--- config.mk ---
export PLATFORM = ihp-sg13g2
export DESIGN_NAME = fb_arbiter
export DESIGN_NICKNAME = d
export VERILOG_FILES = /design/src/rtl/fb_pkg.sv /design/src/rtl/fb_wr_fifo.sv /design/src/rtl/fb_arbiter.sv
export SDC_FILE = /design/constraint.sdc
export NUM_CORES = 1
export LEC_CHECK = 0
export BUFFER_PORTS_ARGS = -buffer_cell sg13g2_buf_4
export CORE_MARGIN = 20
export CORE_UTILIZATION = 55
export DETAILED_ROUTE_END_ITERATION = 10
export PLACE_DENSITY = 0.79
export SLEW_MARGIN = 20
export SYNTH_ARGS = -nofsm -noshare
export SYNTH_HDL_FRONTEND = slang
export SYNTH_SLANG_ARGS = --single-unit
--- constraint.sdc ---
create_clock -name clk -period 4.9 [get_ports clk]
set_clock_uncertainty 0.1 [all_clocks]
set_input_delay 0.98 -clock clk [delete_from_list [all_inputs] [get_ports clk]]
set_output_delay 0.98 -clock clk [all_outputs]
set_load 0.01 [all_outputs]
--- src/rtl/fb_pkg.sv ---
// Shared frame-buffer definitions: geometry, arbitration slot encoding and
// the pixel-coordinate to linear-address mapping.
package fb_pkg;

    localparam int unsigned FB_W      = 640;
    localparam int unsigned FB_H      = 480;
    localparam int unsigned FB_PIXELS = 307200;

    typedef enum logic [1:0] {
        SLOT_IDLE = 2'd0,
        SLOT_SCAN = 2'd1,
        SLOT_RD   = 2'd2,
        SLOT_WR   = 2'd3
    } slot_e;

    // y*640 + x built from shifts, kept at the full 19-bit width
    function automatic logic [18:0] fb_xy2addr(input logic [9:0] x, input logic [9:0] y);
        logic [18:0] xx;
        logic [18:0] yy;
        xx = {9'd0, x};
        yy = {9'd0, y};
        return (yy << 9) + (yy << 7) + xx;
    endfunction

endpackage

--- src/rtl/fb_wr_fifo.sv ---
// Posted-write FIFO for processor frame-buffer writes; entries are {addr, data}
// and leave in push order. DEPTH must be a power of two.
module fb_wr_fifo
    import fb_pkg::*;
#(
    parameter int unsigned DEPTH = 4,
    parameter int unsigned AW    = 19,
    parameter int unsigned DW    = 8
)(
    input  logic          clk,
    input  logic          clr,
    input  logic          push,
    input  logic          pop,
    input  logic [AW-1:0] push_addr,
    input  logic [DW-1:0] push_data,
    output logic [AW-1:0] head_addr,
    output logic [DW-1:0] head_data,
    output logic          full,
    output logic          empty
);

    localparam int unsigned PW = $clog2(DEPTH);
    localparam int unsigned CW = PW + 1;

    typedef struct packed {
        logic [AW-1:0] addr;
        logic [DW-1:0] data;
    } entry_t;

    entry_t        mem_q [DEPTH];
    entry_t        mem_d [DEPTH];
    logic [PW-1:0] wr_ptr_q, wr_ptr_d;
    logic [PW-1:0] rd_ptr_q, rd_ptr_d;
    logic [CW-1:0] count_q, count_d;

    // Next-state for storage, pointers and occupancy
    always_comb begin
        mem_d    = mem_q;
        wr_ptr_d = wr_ptr_q;
        rd_ptr_d = rd_ptr_q;
        count_d  = count_q;
        if (push) begin
            mem_d[wr_ptr_q] = '{addr: push_addr, data: push_data};
            wr_ptr_d        = wr_ptr_q + 1'b1;
        end else begin
            wr_ptr_d = wr_ptr_q;
        end
        if (pop) begin
            rd_ptr_d = rd_ptr_q + 1'b1;
        end else begin
            rd_ptr_d = rd_ptr_q;
        end
        case ({push, pop})
            2'b10:   count_d = count_q + 1'b1;
            2'b01:   count_d = count_q - 1'b1;
            default: count_d = count_q;
        endcase
    end

    // FIFO state registers
    always_ff @(posedge clk or posedge clr) begin
        if (clr) begin
            for (int unsigned i = 0; i < DEPTH; i++) begin
                mem_q[i] <= '0;
            end
            wr_ptr_q <= '0;
            rd_ptr_q <= '0;
            count_q  <= '0;
        end else begin
            mem_q    <= mem_d;
            wr_ptr_q <= wr_ptr_d;
            rd_ptr_q <= rd_ptr_d;
            count_q  <= count_d;
        end
    end

    assign head_addr = mem_q[rd_ptr_q].addr;
    assign head_data = mem_q[rd_ptr_q].data;
    assign full      = (count_q == CW'(DEPTH));
    assign empty     = (count_q == '0);

endmodule

--- src/rtl/fb_arbiter.sv ---
// Single-port pixel RAM arbiter: scan-out owns every vgaClk-low cycle of active
// video, the processor (posted writes, blocking reads) gets every other cycle.
module fb_arbiter
    import fb_pkg::*;
#(
    parameter int unsigned DATA_W     = 8,
    parameter int unsigned ADDR_W     = 19,
    parameter int unsigned FIFO_DEPTH = 4
)(
    input  logic              clk,
    input  logic              clr,
    input  logic              vgaClk,
    input  logic              bgEn,
    input  logic [9:0]        x,
    input  logic [9:0]        y,
    input  logic              wr_valid,
    output logic              wr_ready,
    input  logic [ADDR_W-1:0] wr_addr,
    input  logic [DATA_W-1:0] wr_data,
    input  logic              rd_req,
    input  logic [ADDR_W-1:0] rd_addr,
    output logic              rd_ack,
    output logic [DATA_W-1:0] rd_data,
    output logic [DATA_W-1:0] pix_data,
    output logic [ADDR_W-1:0] mem_addr,
    output logic              mem_we,
    output logic [DATA_W-1:0] mem_wdata,
    input  logic [DATA_W-1:0] mem_rdata,
    output logic              addr_err
);

    logic              fifo_full, fifo_empty, push, pop;
    logic [ADDR_W-1:0] head_addr;
    logic [DATA_W-1:0] head_data;
    logic              wr_oor, rd_oor, rd_busy, rd_issue, rd_oor_issue, err_set, we;
    slot_e             slot;

    logic [ADDR_W-1:0] mem_addr_q, mem_addr_d;
    logic [DATA_W-1:0] mem_wdata_q, mem_wdata_d;
    logic              rd_p1_q, rd_p1_d;
    logic              rd_ack_q, rd_ack_d;
    logic              rd_oor_ack_q, rd_oor_ack_d;
    logic              rd_tail_q, rd_tail_d;
    logic [DATA_W-1:0] rd_data_q, rd_data_d;
    logic              pix_load_q, pix_load_d;
    logic              pix_blank_q, pix_blank_d;
    logic [DATA_W-1:0] pix_data_q, pix_data_d;
    logic              addr_err_q, addr_err_d;

    assign push     = wr_valid & ~fifo_full;
    assign wr_ready = ~fifo_full;
    assign wr_oor   = (32'(head_addr) >= FB_PIXELS);
    assign rd_oor   = (32'(rd_addr) >= FB_PIXELS);
    // An out-of-range ack has no data stage, so a tail cycle keeps the
    // same "new request no earlier than slot+3" spacing as a normal read.
    assign rd_busy  = rd_p1_q | rd_ack_q | rd_tail_q;

    fb_wr_fifo #(
        .DEPTH (FIFO_DEPTH),
        .AW    (ADDR_W),
        .DW    (DATA_W)
    ) u_wr_fifo (
        .clk       (clk),
        .clr       (clr),
        .push      (push),
        .pop       (pop),
        .push_addr (wr_addr),
        .push_data (wr_data),
        .head_addr (head_addr),
        .head_data (head_data),
        .full      (fifo_full),
        .empty     (fifo_empty)
    );

    // Slot owner, in strict priority order
    always_comb begin
        slot = SLOT_IDLE;
        if (bgEn && !vgaClk) begin
            slot = SLOT_SCAN;
        end else if (fifo_full && !fifo_empty) begin
            slot = SLOT_WR;
        end else if (rd_req && !rd_busy) begin
            slot = SLOT_RD;
        end else if (!fifo_empty) begin
            slot = SLOT_WR;
        end else begin
            slot = SLOT_IDLE;
        end
    end

    // RAM command for the owning slot; address and write data hold when unused
    always_comb begin
        mem_addr_d   = mem_addr_q;
        mem_wdata_d  = mem_wdata_q;
        we           = 1'b0;
        pop          = 1'b0;
        rd_issue     = 1'b0;
        rd_oor_issue = 1'b0;
        err_set      = 1'b0;
        case (slot)
            SLOT_SCAN: mem_addr_d = ADDR_W'(fb_xy2addr(x, y));
            SLOT_RD: begin
                if (rd_oor) begin
                    rd_oor_issue = 1'b1;
                    err_set      = 1'b1;
                end else begin
                    mem_addr_d = rd_addr;
                    rd_issue   = 1'b1;
                end
            end
            SLOT_WR: begin
                pop = 1'b1;
                if (wr_oor) begin
                    err_set = 1'b1;
                end else begin
                    mem_addr_d  = head_addr;
                    mem_wdata_d = head_data;
                    we          = 1'b1;
                end
            end
            default: mem_addr_d = mem_addr_q;
        endcase
    end

    // Read-return and scan-return pipelines plus the sticky error flag
    always_comb begin
        rd_p1_d      = rd_issue;
        rd_ack_d     = rd_p1_q | rd_oor_issue;
        rd_oor_ack_d = rd_oor_issue;
        rd_tail_d    = rd_ack_q & rd_oor_ack_q;
        if (rd_p1_q) begin
            rd_data_d = mem_rdata;
        end else if (rd_oor_issue) begin
            rd_data_d = '0;
        end else begin
            rd_data_d = rd_data_q;
        end
        pix_load_d  = ~vgaClk & bgEn;
        pix_blank_d = ~vgaClk & ~bgEn;
        if (pix_load_q) begin
            pix_data_d = mem_rdata;
        end else if (pix_blank_q) begin
            pix_data_d = '0;
        end else begin
            pix_data_d = pix_data_q;
        end
        addr_err_d = addr_err_q | err_set;
    end

    // State registers
    always_ff @(posedge clk or posedge clr) begin
        if (clr) begin
            mem_addr_q   <= '0;
            mem_wdata_q  <= '0;
            rd_p1_q      <= 1'b0;
            rd_ack_q     <= 1'b0;
            rd_oor_ack_q <= 1'b0;
            rd_tail_q    <= 1'b0;
            rd_data_q    <= '0;
            pix_load_q   <= 1'b0;
            pix_blank_q  <= 1'b0;
            pix_data_q   <= '0;
            addr_err_q   <= 1'b0;
        end else begin
            mem_addr_q   <= mem_addr_d;
            mem_wdata_q  <= mem_wdata_d;
            rd_p1_q      <= rd_p1_d;
            rd_ack_q     <= rd_ack_d;
            rd_oor_ack_q <= rd_oor_ack_d;
            rd_tail_q    <= rd_tail_d;
            rd_data_q    <= rd_data_d;
            pix_load_q   <= pix_load_d;
            pix_blank_q  <= pix_blank_d;
            pix_data_q   <= pix_data_d;
            addr_err_q   <= addr_err_d;
        end
    end

    assign mem_addr  = mem_addr_d;
    assign mem_wdata = mem_wdata_d;
    assign mem_we    = we;
    assign rd_ack    = rd_ack_q;
    assign rd_data   = rd_data_q;
    assign pix_data  = pix_data_q;
    assign addr_err  = addr_err_q;

endmodule

==> results of run 1 <==
cell usage after synthesis, types with 7 or more instances:
cell type / number
a21oi_1: 23
a221oi_1: 21
a22oi_1: 26
and2_1: 17
buf_1: 47
dfrbpq_1: 165
inv_1: 30
mux2_1: 118
mux4_1: 27
nand2_1: 72
nand2b_1: 8
nand3_1: 21
nor2_1: 22
nor3_1: 20
o21ai_1: 40
or2_1: 7
xnor2_1: 17
xor2_1: 8
power by group:
group / internal, mW / switching [mW] / total, mW
Clock: 0.970 / 0.439 / 1.41
Combinational: 1.04 / 0.768 / 1.81
Sequential: 2.69 / 0.212 / 2.91
Total: 4.71 / 1.42 / 6.13
state kept, by name, indices dropped and copies added (netlist names):
name	cells
addr_err	1
mem_addr_q	19
mem_wdata_q	8
pix_blank_q	1
pix_data	8
pix_load_q	1
rd_ack	1
rd_data	8
rd_oor_ack_q	1
rd_p1_q	1
rd_tail_q	1
u_wr_fifo.count_q	3
u_wr_fifo.mem_q	108
u_wr_fifo.rd_ptr_q	2
u_wr_fifo.wr_ptr_q	2
logic make-up (layout without fill, tap and decap cells):
kind of cell | after synthesis | in the layout | share of synthesized area [%]
AO/OA/AOI/OAI | 116 | 116 | 8.18
buffers and inverters | 85 | 286 | 4.29
multiplexers | 145 | 145 | 21.0
flip-flops | 165 | 165 | 53.5
XOR/XNOR | 25 | 25 | 2.40
AND/OR/NAND/NOR | 190 | 190 | 10.6
per-stage QoR:
| step | power (mW) | cells |
|---|---|---|
| floorplan | 4.06 | 726 |
| global placement | 4.66 | 873 |
| detailed placement | 4.73 | 873 |
| CTS | 6.16 | 927 |
| global route | 6.38 | 927 |
| finish | 6.13 | 927 |
worst max-delay path, delay by kind of cell:
| kind | cells | cell delay [ns] |
|---|---|---|
| buffers and inverters | 3 | 0.40 |
| muxes | 1 | 0.23 |
| and+or+nand+nor | 3 | 0.51 |
| AOI/OAI and AO/OA | 5 | 1.03 |
final timing paths:
check,start,endpoint,cells after the start
max,y[1],mem_addr[16],12
min reg2reg,rd_oor_ack_q,rd_tail_q,1
min in group asynchronous,clr,rd_data[7],2
max reg2reg,u_wr_fifo.rd_ptr_q[0],mem_wdata_q[7],9
min,rd_oor_ack_q,rd_tail_q,1
max in group asynchronous,clr,u_wr_fifo.mem_q[107],6
per-layer routing:
layer / GRT usage, % / share of wire (%)
Metal2: 24.8 / 54
Metal3: 14.8 / 43
Metal4: 0.0425 / 2.9
Metal5: 0 / 0.017
layout make-up:
cell class                 instances  share of cell area [%]
clock buffer                      49                    8.12
clock inverter                     5                   0.147
inverter                          30                   0.881
multi-input combinational        476                    34.4
sequential                       165                    43.6
timing repair buffer             202                    12.8
==> results.ini, run 1 <==
[status]
status = finished, violations left
violations = fanout limit

[cts]
path_clk_slew_ns = 0.03
postCtsSetupBuffers = 0
cts_tree = done
cts_max_path_buffers = 3
clock_sinks = 165
cts_buffers = 49
clkLatencyLatePin_ns = 0.37
cts_htree_levels = 5
cts_resized = 0
cts-root-buf = buf_8
ctsHoldBuffers = 0

[sta]
slew_viol_final = 0
finalHoldViolCount = 0
fin_crit_ns = 4.22
rsz0062_at_grt = no
fmax_ghz = 0.237
worst_slack_ns = 0.677
tightest_slew_ns = 0.555
fin_crit_sh_pct = 86.2
tns_ns = 0
fin_hold_ws_ns = 0.166
drv_fanout = 1
setup_viol = 0
relSlewSlack_pct = 77.9

[detailed_routing]
wl_metal4_um = 887
firstDrtPassIters = 5
drt_wl_total_um = 30300
drc = 0
routedWlPerCell_um = 32.7
viasPerCell = 6.89
drtIter0Drc = 334
metal2_length_um = 16300
route.metal3.wl_um = 13100
drtAntennaViolNets = 0
vias = 6386

[placed_design]
placed_cell_area_um2 = 17000
dpl.hpwl_um = 23200
place_congestion = 0.540
io_buffers = 126
dpl_worst_slack_ns = 0.731

[floorplanning]
pin_count = 127
die_y_um = 206
start_util_pct = 56.3
rows = 43
dieArea_um2 = 42300
core_area_um2 = 26800
nWellTaps = 0
fp.dieW_um = 206

[power]
power_density_nw_per_um2 = 331
p_leak_nw = 683
peakVddDrop_mv = 2.99

[critical_path]
cpMostUsedCell = a221oi_1
ff2ff_setup_slack_ns = 2.41
cpMaxStageDelayCell = a221oi_1
cp.arrival_ns = 3.14
crit_fanout = 8
required_ns = 3.82
crit_type = in2out
endpoint_kind = output port
cp-start-kind = primary input
cp_cell_sequence = buf_4 -> buf_1 -> and2_1 -> and3_1 -> o21ai_1 -> a221oi_1 -> o21ai_1 -> a221oi_1 -> mux2_1 -> a221oi_1 -> nand4_1 -> buf_4
critPathMaxStageDelay_ns = 0.33

[grt]
track_usage_pct = 9.64
grt_max_degree = 17
grt_pass1_vias = 6715
antenna_found_initial = 0
grt_pass1_wl_um = 47000
grt.overflow.total = 0

[final_layout]
antenna_cells = 0
syn2layout_area_growth_pct = 22.7
multiInputGateArea_um2 = 6370
nNetsFinal = 1004
final_common_cell = dfrbpq_1
layout_common_cells = dfrbpq_1, buf_4, mux2_1, buf_1, nand2_1
fill_cells = 1138
stdcell_area_um2 = 18500
drive_gt1_share_pct = 18.9
seq_area_um2 = 8080
utilization_pct = 69.0

[logic_synthesis]
syn-num-nets = 806
ys_seq_area_share_pct = 53.5
synthFlopType = dfrbpq_1
synth_top_area_share_pct = 53.5
yosysWarnings = 1
synthesis.area_um2 = 15100
yosysTopAreaCell = dfrbpq_1
avgSynthCellArea_um2 = 20.8
synth_seq_cells = 165
synth_area_leaders = dfrbpq_1, mux2_1, mux4_1, nand2_1, o21ai_1
synth_cells = 726
ys_types = 29

[job]
drv_cap = 0

[hold_path]
hold_class = reg2reg

(Power assumes the default switching activity.)
==> run 2: changes to the inputs <==
Settings changed: CORE_MARGIN 20 to not set, MAX_ROUTING_LAYER set to Metal4.
==> run 2 against run 1 <==
  * The run still ends with fanout limit unresolved
  * Cell count grew 0.43%
  * Worst setup slack lost 0.13 ns
  * Non-clock buffer count grew 4
  * Highest routed layer is now Metal4
  * Sequential share of layout area shrank 0.068 points
==> results.ini, run 2 (synthesis gave the netlist of run 1 again) <==
[job]
drv_cap = 0  ; unchanged

[hold_path]
hold_class = reg2reg
min_from = rd_oor_ack_q
hold_depth = 1  ; unchanged
min_to = rd_tail_q

[status]
status = finished, violations left
violations = fanout limit

[detailed_routing]
drc = 0  ; unchanged
viasPerCell = 6.90  ; +0.16%
firstDrtPassIters = 5  ; unchanged
drtAntennaViolNets = 0  ; unchanged
vias = 6424  ; +0.60%
drt_wl_total_um = 29900  ; -1.3%
routedWlPerCell_um = 32.1  ; -1.7%
drtIter0Drc = 333  ; -0.30%

[floorplanning]
fp.dieW_um = 201  ; -2.4%
die_y_um = 201  ; -2.4%
core_area_um2 = 26800  ; unchanged
dieArea_um2 = 40300  ; -4.8%
nWellTaps = 0  ; unchanged
pin_count = 127  ; unchanged
start_util_pct = 56.3  ; unchanged
rows = 43  ; unchanged

[sta]
rsz0062_at_grt = no
drv_fanout = 1  ; unchanged
relSlewSlack_pct = 74.6  ; -3.3 points
fin_crit_ns = 4.35  ; +0.130 ns
tns_ns = 0  ; unchanged
slew_viol_final = 0  ; unchanged
tightest_slew_ns = 0.638  ; +0.0830 ns
fmax_ghz = 0.230  ; -3.0%
setup_viol = 0  ; unchanged
fin_crit_sh_pct = 88.8  ; +2.7 points
finalHoldViolCount = 0  ; unchanged

[placed_design]
io_buffers = 126  ; unchanged
dpl.hpwl_um = 22900  ; -1.3%
place_congestion = 0.615  ; +14%
placed_cell_area_um2 = 17000  ; +0.17%

[final_layout]
stdcell_area_um2 = 18600  ; +0.16%
syn2layout_area_growth_pct = 22.9
antenna_cells = 0  ; unchanged
drive_gt1_share_pct = 18.8  ; -0.081 points
largest-register = u_wr_fifo.mem_q
final_common_cell = dfrbpq_1
fill_cells = 1099  ; -3.4%
layout_common_cells = dfrbpq_1, buf_4, mux2_1, buf_1, nand2_1
nNetsFinal = 1008  ; +0.40%
largest_reg_flops = 108  ; unchanged
top_regs = u_wr_fifo.mem_q: 108 flops, mem_addr_q: 19 flops

[power]
peakVddDrop_mv = 3.68  ; +23%
power_density_nw_per_um2 = 330  ; -0.17%
p_leak_nw = 692  ; +1.3%
p_total_mw = 6.13  ; about the same

[critical_path]
cp.arrival_ns = 3.27  ; +0.13 ns
r2r_end = mem_wdata_q[6]
endpoint_kind = output port
crit_fanout = 8  ; unchanged
cp_cell_sequence = buf_4 -> buf_1 -> inv_1 -> buf_1 -> nor3_1 -> o21ai_1 -> a221oi_1 -> o21ai_1 -> a221oi_1 -> mux2_1 -> a221oi_1 -> nand4_1 -> buf_4
cpMaxStageDelayCell = a221oi_1
ff2ff_setup_slack_ns = 2.47  ; +0.06 ns
required_ns = 3.82  ; about the same
crit_type = in2out
r2r-start = u_wr_fifo.rd_ptr_q[0]
ff2ff_path_depth = 9  ; unchanged
startpoint = y[2]
critPathMaxStageDelay_ns = 0.32  ; about the same
cp-start-kind = primary input
cpMostUsedCell = a221oi_1

[cts]
path_clk_slew_ns = 0.03  ; about the same
cts_htree_levels = 5  ; unchanged
clkLatencyLatePin_ns = 0.37  ; about the same
ctsHoldBuffers = 0  ; unchanged
clock_sinks = 165  ; unchanged
cts-root-buf = buf_8
cts_buffers = 49  ; unchanged
postCtsSetupBuffers = 0  ; unchanged
cts_resized = 0  ; unchanged
cts_tree = done
cts_max_path_buffers = 3  ; unchanged

[grt]
grt_pass1_wl_um = 46900  ; -0.24%
grt_max_degree = 17  ; unchanged
antenna_found_initial = 0  ; unchanged
grt.overflow.total = 0  ; unchanged
track_usage_pct = 13.8  ; +4.2 points
grt_pass1_vias = 6864  ; +2.2%

## run 2: changes by cell type in the layout (fill, tap and decap cells not counted), sizes merged
cell	before	now
buf	251	255
## run 2: stage by stage
step	util, %	std cells	hold slack [ns]	setup slack [ns]
6_report	69.2	931	0.162	0.547
3_5_place_dp	63.4	877	0.155	0.613
3_3_place_gp	63.4	877	0.155	0.711
5_1_grt	69.2	931	0.169	0.318
4_1_cts	69.2	931	0.154	0.593
2_1_floorplan	-	726	0.149	0.806
## run 2: critical path, delay by kind of cell
family,cells,cell delay (ns)
AND/OR/NAND/NOR,2,0.38
buffers and inverters,5,0.62
AO/OA/AOI/OAI,5,1.08
multiplexers,1,0.22
## run 2: area by class of cell
type	instances	area [µm²]	share of cell area (%)
inverter	30	163	0.880
multi-input combinational	476	6370	34.3
clock buffer	49	1500	8.10
clock inverter	5	27.2	0.147
sequential	165	8080	43.6
timing repair buffer	206	2410	13.0
## run 2: worst max-delay path by stage
stage	endpoint	slack [ns]	cells past startpoint
final	mem_addr[16]	0.55	13
after global routing	mem_addr[16]	0.32	13
after CTS	mem_addr[16]	0.59	13
after detailed placement	mem_addr[16]	0.61	13
after global placement	mem_addr[16]	0.71	13
after floorplan	addr_err	0.81	1
## run 2: per-layer routing
layer,vias up,track usage [%],routed length [µm]
Metal4,0,0.277,1040
Metal1,3182,-,-
Metal3,200,15.5,13000
Metal2,3042,25.2,15800
Metal5,-,-,0
## run 2: where the power goes
group	internal, mW	total, mW	switching (mW)
Sequential	2.69	2.91	0.213
Clock	0.970	1.41	0.438
Combinational	1.04	1.81	0.767
==> run 3: changes to the inputs <==
Settings changed: MAX_ROUTING_LAYER Metal4 to not set.
==> run 3 against run 2 <==
  * The flow still finishes with violations (fanout limit)
  * Sequential share of layout area unchanged
  * Via count rose by 0.17%
  * Register-to-register slack barely moved
  * Utilization stayed put
  * Power hardly changed
  * Hold slack about the same
  * Combinational power barely moved
  * Clock power barely moved
  * Count of clock-buffer cells in the layout stayed put
  * Fmax about the same
  * Design area stayed put
  * Largest cell class unchanged
  * Largest power group unchanged
==> results.ini, run 3 (synthesis gave the netlist of run 1 again) <==
[status]
status = finished, violations left
violations = fanout limit

[critical_path]
r2r_end = mem_wdata_q[6]
cp-start-kind = primary input
r2r-start = u_wr_fifo.rd_ptr_q[0]
ff2ff_setup_slack_ns = 2.48  ; about the same
cp.arrival_ns = 3.27  ; about the same
crit_type = in2out
required_ns = 3.82  ; about the same
ff2ff_path_depth = 9  ; unchanged
crit_fanout = 8  ; unchanged
endpoint_kind = output port

[grt]
grt_pass1_vias = 6805  ; -0.86%
grt_max_degree = 17  ; unchanged
grt_pass1_wl_um = 46800  ; -0.23%
antenna_found_initial = 0  ; unchanged
grt.overflow.total = 0  ; unchanged
track_usage_pct = 9.99  ; -3.8 points

[cts]
cts_tree = done
cts_resized = 0  ; unchanged
cts-root-buf = buf_8
clock_sinks = 165  ; unchanged
cts_max_path_buffers = 3  ; unchanged
path_clk_slew_ns = 0.03  ; about the same
ctsHoldBuffers = 0  ; unchanged
cts_buffers = 49  ; unchanged
postCtsSetupBuffers = 0  ; unchanged
cts_htree_levels = 5  ; unchanged
clkLatencyLatePin_ns = 0.37  ; about the same

[detailed_routing]
firstDrtPassIters = 4  ; -1
drt_wl_total_um = 30000  ; +0.23%
drtIter0Drc = 385  ; +16%
vias = 6435  ; +0.17%
routedWlPerCell_um = 32.2  ; +0.23%
drtAntennaViolNets = 0  ; unchanged
viasPerCell = 6.91  ; +0.17%
drc = 0  ; unchanged

[sta]
rsz0062_at_grt = no
fmax_ghz = 0.230  ; about the same
relSlewSlack_pct = 73.1  ; -1.5 points
slew_viol_final = 0  ; unchanged
drv_fanout = 1  ; unchanged
worst_slack_ns = 0.550  ; +0.00307 ns
setup_viol = 0  ; unchanged
fin_crit_sh_pct = 88.8  ; about the same
finalHoldViolCount = 0  ; unchanged
fin_hold_ws_ns = 0.162  ; -0.000181 ns
tightest_slew_ns = 0.675  ; +0.0375 ns
fin_crit_ns = 4.35  ; -0.00307 ns
tns_ns = 0  ; unchanged

[final_layout]
largest-register = u_wr_fifo.mem_q
antenna_cells = 0  ; unchanged
syn2layout_area_growth_pct = 22.9  ; unchanged
final_common_cell = dfrbpq_1
top_regs = u_wr_fifo.mem_q: 108 flops, mem_addr_q: 19 flops
layout_common_cells = dfrbpq_1, buf_4, mux2_1, buf_1, nand2_1
nNetsFinal = 1008  ; unchanged
utilization_pct = 69.2  ; unchanged
largest_reg_flops = 108  ; unchanged
drive_gt1_share_pct = 18.8  ; unchanged

[power]
p_total_mw = 6.13  ; about the same
p_switching_mw = 1.42  ; +0.13%
p_sw_share_pct = 23.2  ; about the same
p_leak_nw = 692  ; unchanged
power.share.clock_pct = 23.0  ; about the same
power_density_nw_per_um2 = 330  ; about the same
p_int_mw = 4.71  ; about the same
sequentialPowerShare_pct = 47.4  ; about the same
combPwrFrac_pct = 29.6  ; about the same
peakVddDrop_mv = 3.64  ; -1.1%

[floorplanning]
nWellTaps = 0  ; unchanged
core_area_um2 = 26800  ; unchanged
start_util_pct = 56.3  ; unchanged
pin_count = 127  ; unchanged
dieArea_um2 = 40300  ; unchanged
fp.dieW_um = 201  ; unchanged
die_y_um = 201  ; unchanged
rows = 43  ; unchanged

[placed_design]
place_congestion = 0.497  ; -19%
dpl_worst_slack_ns = 0.613  ; unchanged
dpl.hpwl_um = 22900  ; unchanged
io_buffers = 126  ; unchanged

[job]
drv_cap = 0  ; unchanged

[hold_path]
hold_class = reg2reg
hold_depth = 1  ; unchanged
min_to = rd_tail_q
min_from = rd_oor_ack_q

## run 3: cell counts in the layout (fill, tap and decap cells not counted)
Identical to the previous run, type by type.
## run 3: power groups by stage
stage / registers [mW] / logic, mW / clock network (mW)
2_1_floorplan: 2.85 / 1.21 / 0
6_report: 2.91 / 1.81 / 1.41
4_1_cts: 2.91 / 1.83 / 1.42
3_5_place_dp: 2.92 / 1.81 / 0
3_3_place_gp: 2.89 / 1.78 / 0
5_1_grt: 2.95 / 1.96 / 1.48
## run 3: worst max-delay path by stage
| stage | from | endpoint |
|---|---|---|
| 3_3_place_gp | y[2] | mem_addr[16] |
| 6_report | y[2] | mem_addr[16] |
| 5_1_grt | y[2] | mem_addr[16] |
| 4_1_cts | y[2] | mem_addr[16] |
| 3_5_place_dp | y[2] | mem_addr[16] |
| 2_1_floorplan | clr | addr_err |
## run 3: layer usage
metal   vias to the layer above  wire, µm  share of wire [%]  GRT usage, %
Metal2                     3048     15700                 53          25.4
Metal1                     3182         -                  -             -
Metal3                      203     13100                 44          15.4
Metal4                        2      1100                3.7         0.266
Metal5                        -         8              0.027             0
## run 3: final cells by class
type | instances | area [µm²]
inverter | 30 | 163
clock inverter | 5 | 27.2
sequential | 165 | 8080
timing repair buffer | 206 | 2410
multi-input combinational | 476 | 6370
clock buffer | 49 | 1500
fill | 1099 | 8280
## run 3: stage by stage
| stage | instances | cell area, µm² |
|---|---|---|
| floorplan | 726 | 15100 |
| global placement | 877 | 17000 |
| detailed placement | 877 | 17000 |
| CTS | 931 | 18600 |
| global route | 931 | 18600 |
| finish | 931 | 18600 |
## run 3: worst max-delay path, cell delays in order
cell and delay [ns]:
buf_4 0.07, buf_1 0.15, inv_1 0.13, buf_1 0.14, nor3_1 0.15, o21ai_1 0.14
a221oi_1 0.29, o21ai_1 0.22, a221oi_1 0.33, mux2_1 0.23, a221oi_1 0.09, nand4_1 0.21
buf_4 0.13
